File: config.mk
export PLATFORM = asap7
export DESIGN_NAME = nibble_add_sequencer
export DESIGN_NICKNAME = d
export VERILOG_FILES = /design/src/rtl/nibble_add_sequencer_pkg.sv /design/src/rtl/nibble_add_sequencer.sv
export SDC_FILE = /design/constraint.sdc
export NUM_CORES = 1
export LEC_CHECK = 0
export BUFFER_PORTS_ARGS = -buffer_cell BUFx2_ASAP7_75t_R
export CORE_AREA = 3 3 11.4 11.6
export CORNER = BC
export CTS_BUF_LIST = BUFx16f_ASAP7_75t_R
export DETAILED_ROUTE_END_ITERATION = 10
export DIE_AREA = 0 0 14.4 14.6
export GPL_ROUTABILITY_DRIVEN = 0
export PLACE_DENSITY = 0.54
export REMOVE_ABC_BUFFERS = 1
export SLEW_MARGIN = 20
export SYNTH_ARGS = -nofsm -noshare
export SYNTH_HDL_FRONTEND = slang
export SYNTH_SLANG_ARGS = --single-unit
File: constraint.sdc
# times in ps, capacitances in fF
create_clock -name clk -period 215 [get_ports clk]
set_input_delay 43 -clock clk [delete_from_list [all_inputs] [get_ports clk]]
set_output_delay 43 -clock clk [all_outputs]
set_load 2 [all_outputs]
File: src/rtl/nibble_add_sequencer_pkg.sv
// Shared definitions for the nibble add sequencer: nibble width, FSM encoding
// and the nibble data type.
package adder_seq_pkg;

   localparam int NIB_W = 4;

   typedef enum logic [1:0] {
      IDLE = 2'd0,
      LOAD = 2'd1,
      ADD  = 2'd2,
      DONE = 2'd3
   } seq_state_t;

   typedef logic [NIB_W-1:0] nibble_t;

endpackage

File: src/rtl/nibble_add_sequencer.sv
// Feeds operand nibbles LSB-first through an external 4-bit adder, chaining the
// carry between passes and assembling the wide sum plus final carry-out.
module nibble_add_sequencer
   import adder_seq_pkg::*;
#(
   parameter int NIBBLES = 4
) (
   input  logic                       clk,
   input  logic                       rst,
   input  logic                       start_i,
   input  logic                       cin_i,
   input  logic [NIB_W-1:0]           a_nib_i,
   input  logic [NIB_W-1:0]           b_nib_i,
   input  logic                       nib_valid_i,
   output logic                       nib_ready_o,
   output logic [NIB_W-1:0]           fa_a_o,
   output logic [NIB_W-1:0]           fa_b_o,
   output logic                       fa_cin_o,
   input  logic [NIB_W-1:0]           fa_sum_i,
   input  logic                       fa_cout_i,
   output logic [NIB_W*NIBBLES-1:0]   result_o,
   output logic                       carry_o,
   output logic                       busy_o,
   output logic                       done_o
);

   localparam int               CNT_W    = $clog2(NIBBLES) + 1;
   localparam logic [CNT_W-1:0] LAST_CNT = CNT_W'(NIBBLES - 1);

   seq_state_t                r_state;
   seq_state_t                w_next_state;
   nibble_t                   r_a;
   nibble_t                   r_b;
   logic                      r_carry;
   logic [CNT_W-1:0]          r_count;
   logic [NIB_W*NIBBLES-1:0]  r_result;

   // State, nibble counter, operand latches, running carry and result assembly.
   always_ff @(posedge clk or posedge rst) begin
      if (rst) begin
         r_state  <= IDLE;
         r_a      <= '0;
         r_b      <= '0;
         r_carry  <= 1'b0;
         r_count  <= '0;
         r_result <= '0;
      end else begin
         r_state <= w_next_state;
         case (r_state)
            IDLE: begin
               if (start_i) begin
                  r_carry  <= cin_i;
                  r_count  <= '0;
                  r_result <= '0;
               end
            end
            LOAD: begin
               if (nib_valid_i) begin
                  r_a <= a_nib_i;
                  r_b <= b_nib_i;
               end
            end
            ADD: begin
               // The adder settles within the cycle, so its sum lands in slot r_count.
               for (int k = 0; k < NIBBLES; k++) begin
                  if (r_count == CNT_W'(k)) begin
                     r_result[NIB_W*k +: NIB_W] <= fa_sum_i;
                  end
               end
               r_carry <= fa_cout_i;
               r_count <= r_count + CNT_W'(1);
            end
            default: begin
            end
         endcase
      end
   end

   // Next-state decode and output drive; adder inputs are zero outside ADD.
   always_comb begin
      w_next_state = r_state;
      nib_ready_o  = 1'b0;
      fa_a_o       = '0;
      fa_b_o       = '0;
      fa_cin_o     = 1'b0;
      done_o       = 1'b0;
      busy_o       = 1'b1;
      case (r_state)
         IDLE: begin
            busy_o = 1'b0;
            if (start_i) begin
               w_next_state = LOAD;
            end else begin
               w_next_state = IDLE;
            end
         end
         LOAD: begin
            nib_ready_o = 1'b1;
            if (nib_valid_i) begin
               w_next_state = ADD;
            end else begin
               w_next_state = LOAD;
            end
         end
         ADD: begin
            fa_a_o   = r_a;
            fa_b_o   = r_b;
            fa_cin_o = r_carry;
            if (r_count == LAST_CNT) begin
               w_next_state = DONE;
            end else begin
               w_next_state = LOAD;
            end
         end
         DONE: begin
            done_o       = 1'b1;
            w_next_state = IDLE;
         end
         default: begin
            w_next_state = IDLE;
         end
      endcase
   end

   assign result_o = r_result;
   assign carry_o  = r_carry;

endmodule
File: asap7_excerpts/config.mk
# Excerpt of asap7/config.mk
# The design's config.mk overrides what is set with ?=.
export DONT_USE_CELLS          = *x1p*_ASAP7* *xp*_ASAP7*
export DONT_USE_CELLS          += SDF* ICG*
export MIN_ROUTING_LAYER       ?= M2
export MIN_CLK_ROUTING_LAYER   ?= M4
export MAX_ROUTING_LAYER       ?= M7
File: asap7_excerpts/tech.lef
# Excerpt of asap7/lef/asap7_tech_1x_201209.lef
LAYER M1
  TYPE ROUTING ;
  DIRECTION VERTICAL ;
  PITCH 0.036 ;
  WIDTH 0.018 ;
END M1
LAYER M2
  TYPE ROUTING ;
  DIRECTION HORIZONTAL ;
  WIDTH 0.018 ;
  PITCH 0.045 0.036 ;
END M2
LAYER M3
  TYPE ROUTING ;
  DIRECTION VERTICAL ;
  PITCH 0.036 ;
  WIDTH 0.018 ;
END M3
LAYER M4
  TYPE ROUTING ;
  DIRECTION HORIZONTAL ;
  PITCH 0.048 ;
  WIDTH 0.024 ;
END M4
LAYER M5
  TYPE ROUTING ;
  DIRECTION VERTICAL ;
  PITCH 0.048 ;
  WIDTH 0.024 ;
END M5
LAYER M6
  TYPE ROUTING ;
  DIRECTION HORIZONTAL ;
  PITCH 0.064 ;
  WIDTH 0.032 ;
END M6
LAYER M7
  TYPE ROUTING ;
  DIRECTION VERTICAL ;
  PITCH 0.064 ;
  WIDTH 0.032 ;
  TYPE ROUTING ;
  DIRECTION VERTICAL ;
END M7
# Excerpt of asap7/lef/asap7sc7p5t_28_R_1x_220121a.lef
SITE asap7sc7p5t
  CLASS CORE ;
  SIZE 0.054 BY 0.270 ;
END asap7sc7p5t
File: asap7_excerpts/setRC.tcl
# Excerpt of asap7/setRC.tcl
# kohm/um and fF/um, for estimates until the routed wires are extracted.
set_layer_rc -layer M2 -resistance 4.62311E-02 -capacitance 1.84542E-01
set_layer_rc -layer M3 -resistance 3.63251E-02 -capacitance 1.53955E-01
set_layer_rc -layer M4 -resistance 2.03083E-02 -capacitance 1.89434E-01
set_layer_rc -layer M5 -resistance 1.93005E-02 -capacitance 1.71593E-01
set_layer_rc -layer M6 -resistance 1.18619E-02 -capacitance 1.76146E-01
set_layer_rc -layer M7 -resistance 1.25311E-02 -capacitance 1.47030E-01
set_wire_rc -signal -resistance 3.23151E-02 -capacitance 1.73323E-01
set_wire_rc -clock -resistance 5.13971E-02 -capacitance 1.44549E-01
File: asap7_excerpts/cells.lib
/* Parts of the Liberty data used for synthesis and timing (excerpt, values as in the source).
   Cells: for some kinds of gate, the type with the most total area after synthesis of run 1. Some
   cells of the worst setup path after layout of run 1 are included. Some of that path's arcs have
   their delay table, with only the index points near the path's slews and loads. The other tables
   are samples, cut to their first index points. Units and nominal conditions, the same in each
   file, are given once. Other cells, attributes and tables are omitted. */
/* asap7/lib/NLDM/asap7sc7p5t_AO_RVT_FF_nldm_211120.lib.gz */
library (asap7sc7p5t_AO_RVT_FF_nldm_211120) {
  delay_model : table_lookup;
  capacitive_load_unit (1,ff);
  leakage_power_unit : "1pW";
  time_unit : "1ps";
  voltage_unit : "1V";
  nom_temperature : 0;
  nom_voltage : 0.77;
  operating_conditions (PVT_0P77V_0C) {
    process : 1;
    temperature : 0;
    voltage : 0.77;
  }
  power_lut_template (power_template_7x7_x1) {
    variable_1 : input_transition_time;
    variable_2 : total_output_net_capacitance;
  }
  cell (AO221x2_ASAP7_75t_R) {
    area : 0.16038;
    leakage_power () {
      value : 116.013;
    }
    pin (Y) {
      direction : output;
      function : "(A1 * A2) + (B1 * B2) + (C)";
      max_capacitance : 92.16;
      internal_power () {
        related_pin : "C";
        when : "(!A1 * !A2 * !B1 * !B2)";
        rise_power (power_template_7x7_x1) {
          index_1 ("5, 10");
          index_2 ("1.44, 2.88");
          values ( \
            "0.216388, 0.224649", \
            "0.211986, 0.219476" \
          );
        }
      }
    }
    pin (A1) {
      direction : input;
      capacitance : 0.523944;
    }
    pin (A2) {
      direction : input;
      capacitance : 0.489429;
    }
    pin (B1) {
      direction : input;
      capacitance : 0.570629;
    }
    pin (B2) {
      direction : input;
      capacitance : 0.537131;
    }
    pin (C) {
      direction : input;
      capacitance : 0.533998;
    }
  }
}
/* asap7/lib/NLDM/asap7sc7p5t_INVBUF_RVT_FF_nldm_220122.lib.gz */
library (asap7sc7p5t_INVBUF_RVT_FF_nldm_211120) {
  lu_table_template (delay_template_7x7_x1) {
    variable_1 : input_net_transition;
    variable_2 : total_output_net_capacitance;
  }
  cell (BUFx3_ASAP7_75t_R) {
    area : 0.08748;
    pin (Y) {
      direction : output;
      function : "A";
      max_capacitance : 92.16;
      timing () {
        related_pin : "A";
        timing_sense : positive_unate;
        timing_type : combinational;
        cell_fall (delay_template_7x7_x1) {
          index_1 ("10, 20");
          index_2 ("5.76, 11.52, 23.04");
          values ( \
            "18.1104, 22.91, 31.9999", \
            "21.196, 26.0084, 35.091" \
          );
        }
      }
    }
    pin (A) {
      direction : input;
      capacitance : 0.693513;
    }
  }
  cell (INVx1_ASAP7_75t_R) {
    area : 0.04374;
    pin (Y) {
      direction : output;
      function : "!A";
      max_capacitance : 46.08;
      timing () {
        related_pin : "A";
        timing_sense : negative_unate;
        timing_type : combinational;
        cell_fall (delay_template_7x7_x1) {
          index_1 ("10, 20, 40");
          index_2 ("0.72, 1.44");
          values ( \
            "5.91043, 7.93671", \
            "7.4414, 10.1602", \
            "9.35102, 13.0167" \
          );
        }
      }
    }
    pin (A) {
      direction : input;
      capacitance : 0.683716;
    }
  }
}
/* asap7/lib/NLDM/asap7sc7p5t_SIMPLE_RVT_FF_nldm_211120.lib.gz */
library (asap7sc7p5t_SIMPLE_RVT_FF_nldm_250407) {
  lu_table_template (delay_template_7x7) {
    variable_1 : input_net_transition;
    variable_2 : total_output_net_capacitance;
  }
  cell (AND3x1_ASAP7_75t_R) {
    area : 0.08748;
    cell_leakage_power : 64.4823;
    leakage_power () {
      value : 64.4823;
    }
    pin (Y) {
      direction : output;
      function : "(A * B * C)";
      max_capacitance : 46.08;
    }
    pin (A) {
      direction : input;
      capacitance : 0.653322;
    }
    pin (B) {
      direction : input;
      capacitance : 0.612447;
    }
    pin (C) {
      direction : input;
      capacitance : 0.645417;
    }
  }
  cell (NAND2x2_ASAP7_75t_R) {
    area : 0.1458;
    pin (Y) {
      direction : output;
      function : "(!A) + (!B)";
      max_capacitance : 92.16;
      timing () {
        related_pin : "B";
        timing_sense : negative_unate;
        timing_type : combinational;
        cell_rise (delay_template_7x7) {
          index_1 ("20, 40");
          index_2 ("2.88, 5.76, 11.52, 23.04");
          values ( \
            "12.9648, 17.418, 25.23, 40.6147", \
            "17.103, 22.9483, 32.1045, 47.5638" \
          );
        }
      }
    }
    pin (A) {
      direction : input;
      capacitance : 2.09909;
    }
    pin (B) {
      direction : input;
      capacitance : 2.22176;
    }
  }
  cell (NOR2x1_ASAP7_75t_R) {
    area : 0.08748;
    pin (Y) {
      direction : output;
      function : "(!A * !B)";
      max_capacitance : 46.08;
      timing () {
        related_pin : "B";
        timing_sense : negative_unate;
        timing_type : combinational;
        cell_fall (delay_template_7x7) {
          index_1 ("40, 80");
          index_2 ("0.72, 1.44");
          values ( \
            "11.1162, 14.5169", \
            "14.1667, 18.6409" \
          );
        }
      }
    }
    pin (A) {
      direction : input;
      capacitance : 1.08944;
    }
    pin (B) {
      direction : input;
      capacitance : 1.10419;
    }
  }
}
/* asap7/lib/NLDM/asap7sc7p5t_SEQ_RVT_FF_nldm_220123.lib */
library (asap7sc7p5t_SEQ_RVT_FF_nldm_220123) {
  power_lut_template (passive_power_template_7x1) {
    variable_1 : input_transition_time;
  }
  cell (DFFASRHQNx1_ASAP7_75t_R) {
    area : 0.37908;
    leakage_power () {
      value : 190.671;
    }
    pin (QN) {
      direction : output;
      function : "IQN";
      max_capacitance : 46.08;
    }
    pin (CLK) {
      direction : input;
      capacitance : 0.503152;
      internal_power () {
        when : "(!D * !RESETN * !SETN * !QN)";
        rise_power (passive_power_template_7x1) {
          index_1 ("5, 10");
          values ( \
            "0.3345, 0.32966" \
          );
        }
      }
    }
    pin (D) {
      direction : input;
      capacitance : 0.623429;
    }
    pin (RESETN) {
      direction : input;
      capacitance : 0.802909;
    }
    pin (SETN) {
      direction : input;
      capacitance : 1.16446;
    }
    ff (IQN,IQNN) {
      clear : "!SETN";
      clocked_on : "CLK";
      next_state : "!D";
      preset : "!RESETN";
    }
  }
}
# After elaboration in Yosys (flattened, before gate mapping)

Cells that the tools add are included.

Register bits after elaboration: 30
Output and inout port bits: 29
Logic and storage cells: 50

Add/subtract/negate cells: 1
Eq/ne operators: 11
Mux-type cells: 20
Reductions and logical operators: 9

Operator list:

| kind                                                                  | number |
|---|---|
| 16-bit case mux with 2 select lines                                   | 1 |
| 4-bit two-way mux                                                     | 6 |
| 16-bit two-way mux                                                    | 1 |
| 3-bit AND reduction                                                   | 4 |
| 2-bit != test, second input constant                                  | 5 |
| 2-bit case mux with 4 select lines                                    | 1 |
| 3-bit by 2-bit equality test with 1-bit output, second input constant | 2 |
| 1-bit two-way mux                                                     | 6 |
| 3-bit case mux with 2 select lines                                    | 1 |
| 2-bit equality test, second input constant                            | 2 |
| 2-bit two-way mux                                                     | 2 |
| 2-bit AND reduction                                                   | 2 |
| 3-bit by 1-bit adder with 3-bit output, second input constant         | 1 |
| 3-bit by 1-bit equality test with 1-bit output, second input constant | 1 |
| 3-bit zero test                                                       | 1 |
| 3-bit two-way mux                                                     | 1 |
| 2-bit by 1-bit equality test with 1-bit output, second input constant | 1 |
| 2-bit zero test                                                       | 1 |
| 1-bit case mux with 2 select lines                                    | 1 |
| 2-bit nonzero test                                                    | 1 |

# Longest topological paths before layout

Gate-level depths: netlist of run 1.

Depth after elaboration: 3
Gate-level depth with buffers: 6
Depth with buffers taken out: 4

# Worst setup path before layout of run 1

Ideal clock, no wire load.

Path kind: reg2reg
Start point: register r_state[0]
End point: register r_b[0]
Library setup time: 14.6 ps
Data arrival time: 139.5 ps
Data required time: 200.4 ps
Path slack: 60.8 ps
Cell stages (with the launch flop): 6
Path buffers: 2
Period minus slack after synthesis: 154.2 ps
Path through: DFFASRHQNx1 > OR3x1 > BUFx3 > BUFx6f > NAND2x1 > OA21x2

Cells in the longest elaborated chain, start to end: 2

Ends and longest elaborated chain:

| what                                           | RTL line                   | text |
|---|---|---|
| from (decl)                                    | nibble_add_sequencer.sv:30 | `seq_state_t r_state;` |
| from (signal assigned)                         | nibble_add_sequencer.sv:48 | `r_state <= w_next_state;` |
| 2-bit by 1-bit equality test with 1-bit output | nibble_add_sequencer.sv:49 | `case (r_state)` |
| 2-bit AND reduction (no line)                  | --                         |  |
| to (signal assigned)                           | nibble_add_sequencer.sv:60 | `r_b <= b_nib_i;` |
| to (decl)                                      | nibble_add_sequencer.sv:33 | `nibble_t r_b;` |

No other way between the ends.
A chain may end at the register's enable or synchronous reset.

# Worst setup path after layout of run 1

Start point: register r_state[1]
End point: output fa_b_o[1]

Cells in the longest elaborated chain, start to end: 2

Ends and longest elaborated chain:

| what                | RTL line                   | text |
|---|---|---|
| 2-bit equality test | nibble_add_sequencer.sv:88 | `case (r_state)` |
| 4-bit two-way mux   | nibble_add_sequencer.sv:88 |  |
| to (decl)           | nibble_add_sequencer.sv:17 | `output logic [NIB_W-1:0] fa_b_o,` |

No other way between the ends.

# Cells and area after synthesis of run 1, for the excerpt's cell types

Cells by type:

| cell             | number | total area (um^2) |
|---|---|---|
| DFFASRHQNx1      | 30     | 11.372 |
| AO221x2          | 12     | 1.925 |
| AND3x1           | 19     | 1.662 |
| NOR2x1           | 10     | 0.875 |
| INVx1            | 10     | 0.437 |
| NAND2x2          | 2      | 0.292 |
| BUFx3            | 3      | 0.262 |
| other types (21) | 70     | 6.751 |
| all cells        | 156    | 23.576 |

# Cell delays on the worst setup path of the routed design of run 1

Extracted parasitics: loads include the wires, and delays are computed at the effective capacitance, not at the whole load.

Path kind: reg2out
Clock arrival at the launching flip-flop: 31.0 ps

Arcs:

| cell        | arc       | edges        | input wire delay (ps) | input slew (ps) | fanout | output load (fF) | cell delay (ps) |
|---|---|---|---|---|---|---|---|
| DFFASRHQNx1 | CLK -> QN | rise -> rise | 0.0                   | 7.5             | 2      | 1.45             | 41.3 |
| INVx1       | A -> Y    | rise -> fall | 0.1                   | 18.4            | 2      | 1.43             | 9.7 |
| BUFx3       | A -> Y    | fall -> fall | 0.1                   | 11.7            | 10     | 9.98             | 21.4 |
| NAND2x2     | B -> Y    | fall -> rise | 0.9                   | 21.6            | 9      | 10.81            | 23.8 |
| NOR2x1      | B -> Y    | rise -> fall | 2.5                   | 44.2            | 1      | 0.74             | 11.5 |
| BUFx2       | A -> Y    | fall -> fall | 0.1                   | 13.0            | 1      | 2.33             | 17.2 |

Data arrival time: 159.8 ps
Data required time: 172.0 ps
Path slack: 12.2 ps

==> results of run 1 <==
## flip-flops by register name, indices dropped and copies added (netlist names)
signal / flops
r_state: 2
result_o: 16
r_a: 4
r_b: 4
carry_o: 1
r_count: 3
## where the power goes
group / total, mW / internal (mW) / switching [mW]
Clock: 0.315 / 0.215 / 0.0992
Sequential: 0.413 / 0.330 / 0.0833
Combinational: 0.586 / 0.289 / 0.297
## routing by layer
layer  GRT usage [%]  up-vias  share of wire, %
M7                 0        -                 0
M4             2.093       32                11
M3             5.690      101                42
M2             6.871      995                36
M6                 0        0                 0
M1                 -      671                 -
M5             2.364        0                10
## area by class of cell
class,instances,area (um^2),area share [%]
inverter,25,1.400,4.469
clock inverter,3,0.1750,0.5587
clock buffer,5,1.604,5.121
tie,30,1.312,4.190
multi-input combinational,90,9.652,30.82
sequential,30,11.37,36.31
timing repair buffer,54,4.053,12.94
tap,60,1.750,5.587
## per-stage QoR
| stage | utilization, % | TNS, ps | hold WS, ps | power (mW) |
|---|---|---|---|---|
| CTS | 46.19 | 0 | 24.63 | 1.326 |
| global placement | 43.57 | 0 | 38.92 | 1.009 |
| finish | 46.19 | 0 | 25.41 | 1.314 |
| floorplan | - | -48.82 | 37.25 | 0.8311 |
| global route | 46.19 | 0 | 24.99 | 1.366 |
| detailed placement | 43.57 | 0 | 38.88 | 1.009 |
## path summary, 6_finish.rpt
| path | from | to | slack, ps | depth (start not counted) |
|---|---|---|---|---|
| worst max register to register | r_state[0]$_DFF_PP0_ | r_count[2]$_DFFE_PP0P_ | 45 | 6 |
| min in group asynchronous | rst | result_o[14]$_DFFE_PP0P_ | 35 | 3 |
| worst min register to register | carry_o$_DFFE_PP0P_ | carry_o$_DFFE_PP0P_ | 39 | 1 |
| worst min-delay path | nib_valid_i | r_state[1]$_DFF_PP0_ | 25 | 2 |
| worst max-delay path | r_state[1]$_DFF_PP0_ | fa_b_o[1] | 12 | 5 |
| max in group asynchronous | rst | result_o[2]$_DFFE_PP0P_ | 160 | 3 |
## cell families after synthesis
logic type,Yosys count,synth area share [%]
AO/OA/AOI/OAI,36,19.91
AND/OR/NAND/NOR,54,21.03
other,1,0.1855
flip-flops,30,48.24
buffers and inverters,35,10.64
## worst register-to-register path: stages, from the launching register on
cell,delay (ps)
DFFASRHQNx1,52
BUFx3,23
INVx1,11
BUFx3,18
OR4x1,27
OA21x2,14
OAI22x1,10
## layout by cell type (no fill, tap or decap)
| cell | Yosys | layout |
|---|---|---|
| AND2x2 | 5 | 5 |
| AND3x1 | 19 | 19 |
| AND4x1 | 3 | 3 |
| AO21x1 | 3 | 3 |
| AO221x1 | 4 | 4 |
| AO221x2 | 12 | 12 |
| AO22x1 | 1 | 1 |
| AO32x1 | 1 | 1 |
| AOI22x1 | 1 | 1 |
| BUFx16f | 0 | 5 |
| BUFx2 | 2 | 46 |
| BUFx3 | 3 | 8 |
| DFFASRHQNx1 | 30 | 30 |
| INVx1 | 10 | 10 |
| INVx2 | 12 | 15 |
| INVx3 | 1 | 1 |
| INVx4 | 1 | 1 |
| INVx5 | 1 | 1 |
| NAND2x1 | 9 | 9 |
| NAND2x2 | 2 | 2 |
| NOR2x1 | 10 | 10 |
| OA21x2 | 11 | 11 |
| OAI21x1 | 1 | 1 |
| OAI22x1 | 2 | 2 |
| OR3x1 | 1 | 1 |
| OR4x1 | 5 | 5 |
| TIEHIx1 | 1 | 30 |
==> results.md, run 1 <==
- CP startpoint kind: flip-flop
- Sequential area share after synthesis: 48.24%
- Nets: between 200 and 300
- DIE WIDTH: 14.40 um
- Slew Limit Fails: 0
- Crit-path cells: INVx1, BUFx3, NAND2x2, NOR2x1, BUFx2
- Clock transition at the registers of the reported paths: about 7.5 ps
- Post-Place Setup Slack: about 45 ps
- Syn Inst Count: 156
- Clock root buffer: BUFx16f
- Die area: 210.2 um^2
- Cell Count, Final, Fillers Out: 297
- Gr usage total: 3.425%
- Slowest cell on the critical path: DFFASRHQNx1
- Fin. Hold Viols: 0
- Layout Area Growth over Synthesis: 32.84%
- WL M2: 213 um
- Post_cts resized: 0
- I/O pin count: between 40 and 50
- FILL cells: approximately 400
- Dominant synthesized flop cell: DFFASRHQNx1
- CP arrival: 160 ps
- Post-DP Area: just under 30 um^2
- Most frequent cells after synthesis: DFFASRHQNx1, AND3x1, AO221x2, INVx2, OA21x2
- Worst clock skew: 2.564 ps
- WP data required: approximately 170 ps
- WP buf/inv: 3
- Syn. warnings: 1
- # hold bufs at CTS: 0
- DRT Wirelength: 593 um
- CP endpoint kind: primary output
- Crit path time final: 202.8 ps
- Final WS setup: around 12 ps
- Number of global-route vias before repair: 1627
- Initial Utilization: roughly a third
- Final setup violation count: 0
- Input/output buffers: between 40 and 50
- Outcome: complete, no violations
- Syn_area_per_cell: 0.1511 um^2
- Largest net degree at the start of global routing: 31
- HPWL Detailed: about 460 um
- M4 Wirelength: between 60 and 70 um
- Max Clock Freq: around 5000 MHz
- Peak VDD IR: between 8 and 9 mV
- Pwr/cell area: about 42000 nW/um^2
- Hold Path Class: primary input to flip-flop
- Setup Crit Path Kind: flip-flop to primary output
- Inst Count DP: just under 300
- M3 WL: between 200 and 300 um
- DR vias/cell: between 6 and 7
- Via count: 1799
- Wire per inst: roughly 2 um
- Num rows: 30
- Initial DRC Count: between 50 and 60
- RSZ-0062 raised after global routing: no
- Number of CTS-inserted buffers: 5
- Leakage: approximately 15 nW
- Clock sink count: 30
- DR DRC count: 0
- Share of cells above drive strength 1: a little under half
- Setup Fix Bufs, Post-CTS: 0
- Delay of the slowest critical-path stage: about 41 ps
- Count of different cell masters after synthesis: 28
- N_diodes: 0
- Slew HR: roughly 70%
- Ys async rst share: between 90% and 100%
- Synth area leader: DFFASRHQNx1
- CTS H-tree lvls: 2
- Post-synth top area share: between 40% and 50%
- First-pass GRT wire length: 897 um
- Top cells by area, synth: DFFASRHQNx1, AO221x2, AND3x1, OA21x2, NOR2x1
- CTS tree: done
- Max Fanout on Critical Path: 10
- Worst-Skew Late Latency: between 30 and 40 ps
- Clock tree buffer depth: 2
- Worst Tran Pin Value: ~95 ps
- Detailed Routing Iterations Pass 1: 4
- Die Ht: ~15 um
- #FFs+latches synth: 30
- Most numerous cell in the Yosys netlist: DFFASRHQNx1
- Gr ovfl total: 0
- Critical path's top delay family: buffers and inverters
- Final Instance Area: 31.32 um^2
- Placeable Area: roughly 68 um^2
- Cell area after synthesis: 23.58 um^2
- ANT nets after route: 0
- Max Cap Viol: 0
- Ratio of final minimum period to clock period: between 90% and 100%
Power figures use the tool's default switching activity.
==> run 2: changes to the inputs <==
==> constraint.sdc (replaced) <==
# times in ps, capacitances in fF
create_clock -name clk -period 195 [get_ports clk]
set_input_delay 39 -clock clk [delete_from_list [all_inputs] [get_ports clk]]
set_output_delay 39 -clock clk [all_outputs]
set_load 2 [all_outputs]
==> run 2 against run 1 <==
Global-route usage rose by 0.054 points. Die area did not move. Hold slack got worse by 3.9 ps. Register-to-register slack got worse by 9 ps. Clock power rose by 9.2%. Non-clock buffer count fell by 1. Total power rose by 9.6%. Highest routed layer unchanged. Routed wire length fell by 0.17%.
==> results.md, run 2 (synthesis results as in run 1) <==
- Slew Limit Fails: 0
- Final setup violation count: 0
- Die area: approximately 210 um^2
- Clock transition at the registers of the reported paths: ~7.8 ps
- Clock tree buffer depth: 2
- Max Cap Viol: 0
- Die Ht: ~15 um
- Inst Count DP: approximately 290
- Input/output buffers: 46
- Post-Place Setup Slack: about 39 ps
- Share of cells above drive strength 1: roughly 45%
- Ratio of final minimum period to clock period: a little over nine tenths
- N_diodes: 0
- Clock root buffer: BUFx16f
- Gr usage total: between 3 and 4%
- Setup crit start: r_state[0]$_DFF_PP0_
- Max reg flops: 16
- Max Clock Freq: about 5300 MHz
- DIE WIDTH: about 14 um
- Hold Path Depth: 2
- M3 WL: between 200 and 300 um
- Worst clock skew: between 2 and 2.5 ps
- CP arrival: 149 ps
- M4 Wirelength: approximately 75 um
- WP data required: 156 ps
- Via count: roughly 1800
- Num rows: 30
- Hold Path Class: primary input to flip-flop
- CTS tree: done
- Setup Fix Bufs, Post-CTS: 0
- Leakage: approximately 15 nW
- Hold WS: around 22 ps
- Placeable Area: about 68 um^2
- Setup Crit Path Kind: flip-flop to primary output
- Cell Count, Final, Fillers Out: 296
- Final WS setup: around 6.7 ps
- Gr ovfl total: 0
- Number of global-route vias before repair: 1648
- CP startpoint kind: flip-flop
- First-pass GRT wire length: 915 um
- Nets: 253
- Max Fanout on Critical Path: 9
- Most common cell after layout, fill and taps aside: BUFx2
- Clock sink count: 30
- Detailed Routing Iterations Pass 1: 4
- Outcome: complete, no violations
- RSZ-0062 raised after global routing: no
- Initial DRC Count: 53
- DR DRC count: 0
- HPWL Detailed: 455.8 um
- Worst Tran Pin Value: 70.24 ps
- ANT nets after route: 0
- Layout Area Growth over Synthesis: 32.59%
- Worst-Skew Late Latency: 31 ps
- R2R setup slack: 35 ps
- Critical Path End: fa_b_o[1]
- Depth of the worst register-to-register path: 4
- Number of CTS-inserted buffers: 5
- Wire per inst: approximately 2 um
- Crit path time final: approximately 190 ps
- CTS H-tree lvls: 2
- DRT Wirelength: just under 600 um
- FF-to-FF End: result_o[0]$_DFFE_PP0P_
- Largest net degree at the start of global routing: 31
- Slew HR: between 70% and 80%
- DR vias/cell: around 6
- Power, Total: 1.440 mW
- CP endpoint kind: primary output
- WL M2: 215 um
- Peak VDD IR: approximately 9.2 mV
- Most frequent cells in the layout: BUFx2, DFFASRHQNx1, TIEHIx1, AND3x1, INVx2
- Pwr/cell area: ~46000 nW/um^2
- I/O pin count: 47
- Worst r2r src: r_state[1]$_DFF_PP0_
- Initial Utilization: between 30% and 40%
- Fin. Hold Viols: 0
run 2: cell types whose count changed in the layout (fill, tap and decap cells not counted):
cell / previous run / this run
BUFx3: 8 / 6
BUFx4f: 0 / 1
run 2: how the worst min path moves through the flow:
stage / start / end / slack [ps]
floorplan: carry_o$_DFFE_PP0P_ / carry_o$_DFFE_PP0P_ / 37
global placement: carry_o$_DFFE_PP0P_ / carry_o$_DFFE_PP0P_ / 39
detailed placement: carry_o$_DFFE_PP0P_ / carry_o$_DFFE_PP0P_ / 39
CTS: nib_valid_i / r_state[1]$_DFF_PP0_ / 21
global route: nib_valid_i / r_state[1]$_DFF_PP0_ / 20
finish: nib_valid_i / r_state[1]$_DFF_PP0_ / 22
run 2: worst max-delay path, stage by stage, from the launching register on:
cell	delay, ps
DFFASRHQNx1	55
NAND2x2	33
NOR2x1	11
BUFx2	17
run 2: layer usage:
metal	global-route usage (%)	vias to the layer above	share of wire, %
M1	-	669	-
M2	7.092	974	36
M3	6.046	106	43
M4	2.296	37	13
M5	1.735	0	7.6
M6	0	0	0
M7	0	-	0
run 2: layout make-up:
| type | count | area, um^2 |
|---|---|---|
| clock buffer | 5 | 1.604 |
| clock inverter | 3 | 0.1604 |
| fill | 396 | 36.54 |
| inverter | 25 | 1.414 |
| multi-input combinational | 90 | 9.652 |
| sequential | 30 | 11.37 |
| tap | 60 | 1.750 |
| tie | 30 | 1.312 |
| timing repair buffer | 53 | 3.995 |
run 2: timing repair:
| item | in CTS | in global routing |
|---|---|---|
| endpoints found under the setup margin | 0 | 1 |
| resized for setup | 0 | 2 |
| hold buffers | 0 | 0 |
run 2: through the flow:
step	utilization, %	area [um^2]	setup TNS (ps)
3_3_place_gp	43.44	29.45	0
6_report	46.11	31.26	0
5_1_grt	46.11	31.26	0
4_1_cts	46.04	31.22	0
2_1_floorplan	-	23.74	-246.3
3_5_place_dp	43.44	29.45	0
run 2: where the power goes:
| part | internal (mW) | switching (mW) |
|---|---|---|
| registers | 0.364 | 0.0865 |
| clock network | 0.237 | 0.107 |
| logic | 0.312 | 0.333 |
==> run 3: changes to the inputs <==
--- a/config.mk
+++ b/config.mk
@@ -8,11 +8,11 @@
 export BUFFER_PORTS_ARGS = -buffer_cell BUFx2_ASAP7_75t_R
 export CORE_AREA = 3 3 11.4 11.6
 export CORNER = BC
-export CTS_BUF_LIST = BUFx16f_ASAP7_75t_R
+export CTS_BUF_LIST = BUFx4_ASAP7_75t_R
 export DETAILED_ROUTE_END_ITERATION = 10
 export DIE_AREA = 0 0 14.4 14.6
 export GPL_ROUTABILITY_DRIVEN = 0
-export PLACE_DENSITY = 0.54
+export PLACE_DENSITY_LB_ADDON = 0.25
 export REMOVE_ABC_BUFFERS = 1
 export SLEW_MARGIN = 20
 export SYNTH_ARGS = -nofsm -noshare
==> run 3 against run 2 <==
Via count is 0.34% lower. Core utilization is 0.28 points lower. Routed wire length is 0.17% lower. Final area is 0.61% lower. Critical path depth is 1 higher. Final cell count is 1.4% higher. Total power is 9.1% lower. Hold slack worse by 11 ps. Sequential share of layout area is 0.22 points higher. Largest cell class unchanged.
==> results.md, run 3 (synthesis results as in run 1) <==
- Outcome: complete, no violations
- Peak VDD IR: 8.704 mV
- Crit path time final: just under 200 ps
- Post-DP Area: between 20 and 30 um^2
- Share of cells above drive strength 1: 46.25%
- Input/output buffers: between 40 and 50
- DR vias/cell: between 5 and 6
- Max reg flops: 16
- Gr ovfl total: 0
- Leakage: ~15 nW
- First-pass GRT wire length: around 910 um
- Detailed Routing Iterations Pass 1: 4
- HPWL Detailed: ~460 um
- Clock sink count: 30
- Initial Utilization: between 30% and 40%
- Footprint of the multi-input gates: slightly below 10 um^2
- Largest net degree at the start of global routing: 18
- Clock root buffer: BUFx4
- I/O pin count: between 40 and 50
- WL M2: ~220 um
- RSZ-0062 raised after global routing: yes
- Max Clock Freq: roughly 5200 MHz
- Max Fanout on Critical Path: 7
- Final Instance Area: between 30 and 40 um^2
- Reg power frac: between 30% and 40%
- Comb pwr share: a little over half
- M3 GRT Util: under 10%
- Initial DRC Count: between 60 and 70
- Setup TNS: 0 ps
- Sw frac: 39.79%
- Clock tree buffer depth: 2
- Critical path's top delay family: flip-flops
- M4 Wirelength: approximately 94 um
- Die Ht: about 15 um
- DR DRC count: 0
- Delay of the slowest critical-path stage: 51 ps
- DIE WIDTH: roughly 14 um
- N_diodes: 0
- Max Cap Viol: 0
- GRT M4 Usage: ~2.8%
- DRT Wirelength: just under 600 um
- Via count: between 1500 and 2000
- WP buf/inv: 2
- R2R setup slack: about 31 ps
- # hold bufs at CTS: 0
- Nets: approximately 260
- CTS H-tree lvls: 2
- Clock transition at the registers of the reported paths: 16 ps
- FILL cells: 364
- M3 WL: approximately 240 um
- NetSw: ~0.52 mW
- CP endpoint kind: primary output
- Layout Area Growth over Synthesis: 31.79%
- CP arrival: about 150 ps
- M2 global-route usage: between 7 and 8%
- WP data required: 156 ps
- Slew Limit Fails: 0
- Setup Crit Path Kind: flip-flop to primary output
- Internal: slightly below 0.8 mW
- Slew HR: 73.42%
- Wire per inst: roughly 2 um
- CTS tree: done
- Most common cell after layout, fill and taps aside: BUFx2
- Hold Path Class: primary input to flip-flop
- Die area: 210.2 um^2
- Gr usage total: under 10%
- Number of CTS-inserted buffers: 5
- Final setup violation count: 0
- Worst Tran Pin Value: approximately 85 ps
- Worst clock skew: approximately 2.8 ps
- Placeable Area: around 68 um^2
- Clock share of power: roughly an eighth
- Crit-path cells: INVx3, NAND2x2, NOR2x1, BUFx3
- Num rows: 30
- Worst-Skew Late Latency: 41 ps
- Most used routing layer: M2
- Most frequent cells in the layout: BUFx2, DFFASRHQNx1, TIEHIx1, AND3x1
- ANT nets after route: 0
- Slowest cell on the critical path: DFFASRHQNx1
- Ratio of final minimum period to clock period: 99.38%
- Number of global-route vias before repair: 1636
- Fin. Hold Viols: 0
- CP startpoint kind: flip-flop
- Reg area: between 10 and 15 um^2
- Pwr/cell area: ~42000 nW/um^2
-- run 3: changes by cell type in the layout (fill, tap and decap cells not counted) --
cell / before / now
BUFx6f: 0 / 2
INVx4: 1 / 2
NAND2x2: 2 / 3
INVx3: 1 / 3
BUFx12f: 0 / 1
INVx2: 15 / 12
BUFx2: 46 / 40
INVx1: 10 / 9
BUFx4: 0 / 6
BUFx16f: 5 / 0
BUFx3: 6 / 12
-- run 3: per-layer routing --
layer / part of all wire, % / vias up
M7: 0 / -
M6: 0 / 0
M5: 5.6 / 0
M4: 16 / 28
M3: 41 / 126
M2: 38 / 948
M1: - / 678
-- run 3: power groups by stage --
stage	clock, mW	sequential [mW]	combinational (mW)
after floorplan	0	0.472	0.444
after global placement	0	0.455	0.651
after detailed placement	0	0.454	0.654
after CTS	0.169	0.443	0.683
after global routing	0.177	0.450	0.739
final	0.166	0.444	0.699
-- run 3: final cells by class --
type | instances | area share (%)
clock inverters | 2 | 0.5162
inverters | 25 | 4.599
repair buffers | 56 | 14.92
multi-input cells | 91 | 31.53
tie cells | 30 | 4.223
well taps | 60 | 5.631
clock buffers | 6 | 1.971
flip-flops and latches | 30 | 36.60
-- run 3: timing repair --
item                       in CTS  in global routing
setup buffers                   1                  1
resized for setup               3                 10
setup endpoints to repair       9                 10
gates cloned                    1                  0
pin swaps                       0                  1
-- run 3: path summary, 6_finish.rpt --
path / startpoint / end / depth (start not counted)
setup / recovery: r_state[1]$_DFF_PP0_ / fa_b_o[2] / 4
hold / removal: b_nib_i[1] / r_b[1]$_DFFE_PP0P_ / 2
setup reg to reg: r_state[1]$_DFF_PP0_ / result_o[1]$_DFFE_PP0P_ / 4
hold reg to reg: carry_o$_DFFE_PP0P_ / carry_o$_DFFE_PP0P_ / 1
max in group asynchronous: rst / r_count[1]$_DFFE_PP0P_ / 3
min in group asynchronous: rst / result_o[13]$_DFFE_PP0P_ / 2
-- run 3: through the flow --
step / hold slack [ps] / power (mW) / utilization, % / setup slack, ps / std cells
after floorplan: 37.25 / 0.9164 / - / -26.10 / 175
after global placement: 38.28 / 1.106 / 43.66 / 36.98 / 289
after detailed placement: 38.34 / 1.108 / 43.66 / 33.19 / 289
after CTS: 10.30 / 1.296 / 45.29 / 0.2331 / 299
after global routing: 9.600 / 1.365 / 45.83 / -4.471 / 300
final: 10.64 / 1.309 / 45.83 / 1.212 / 300
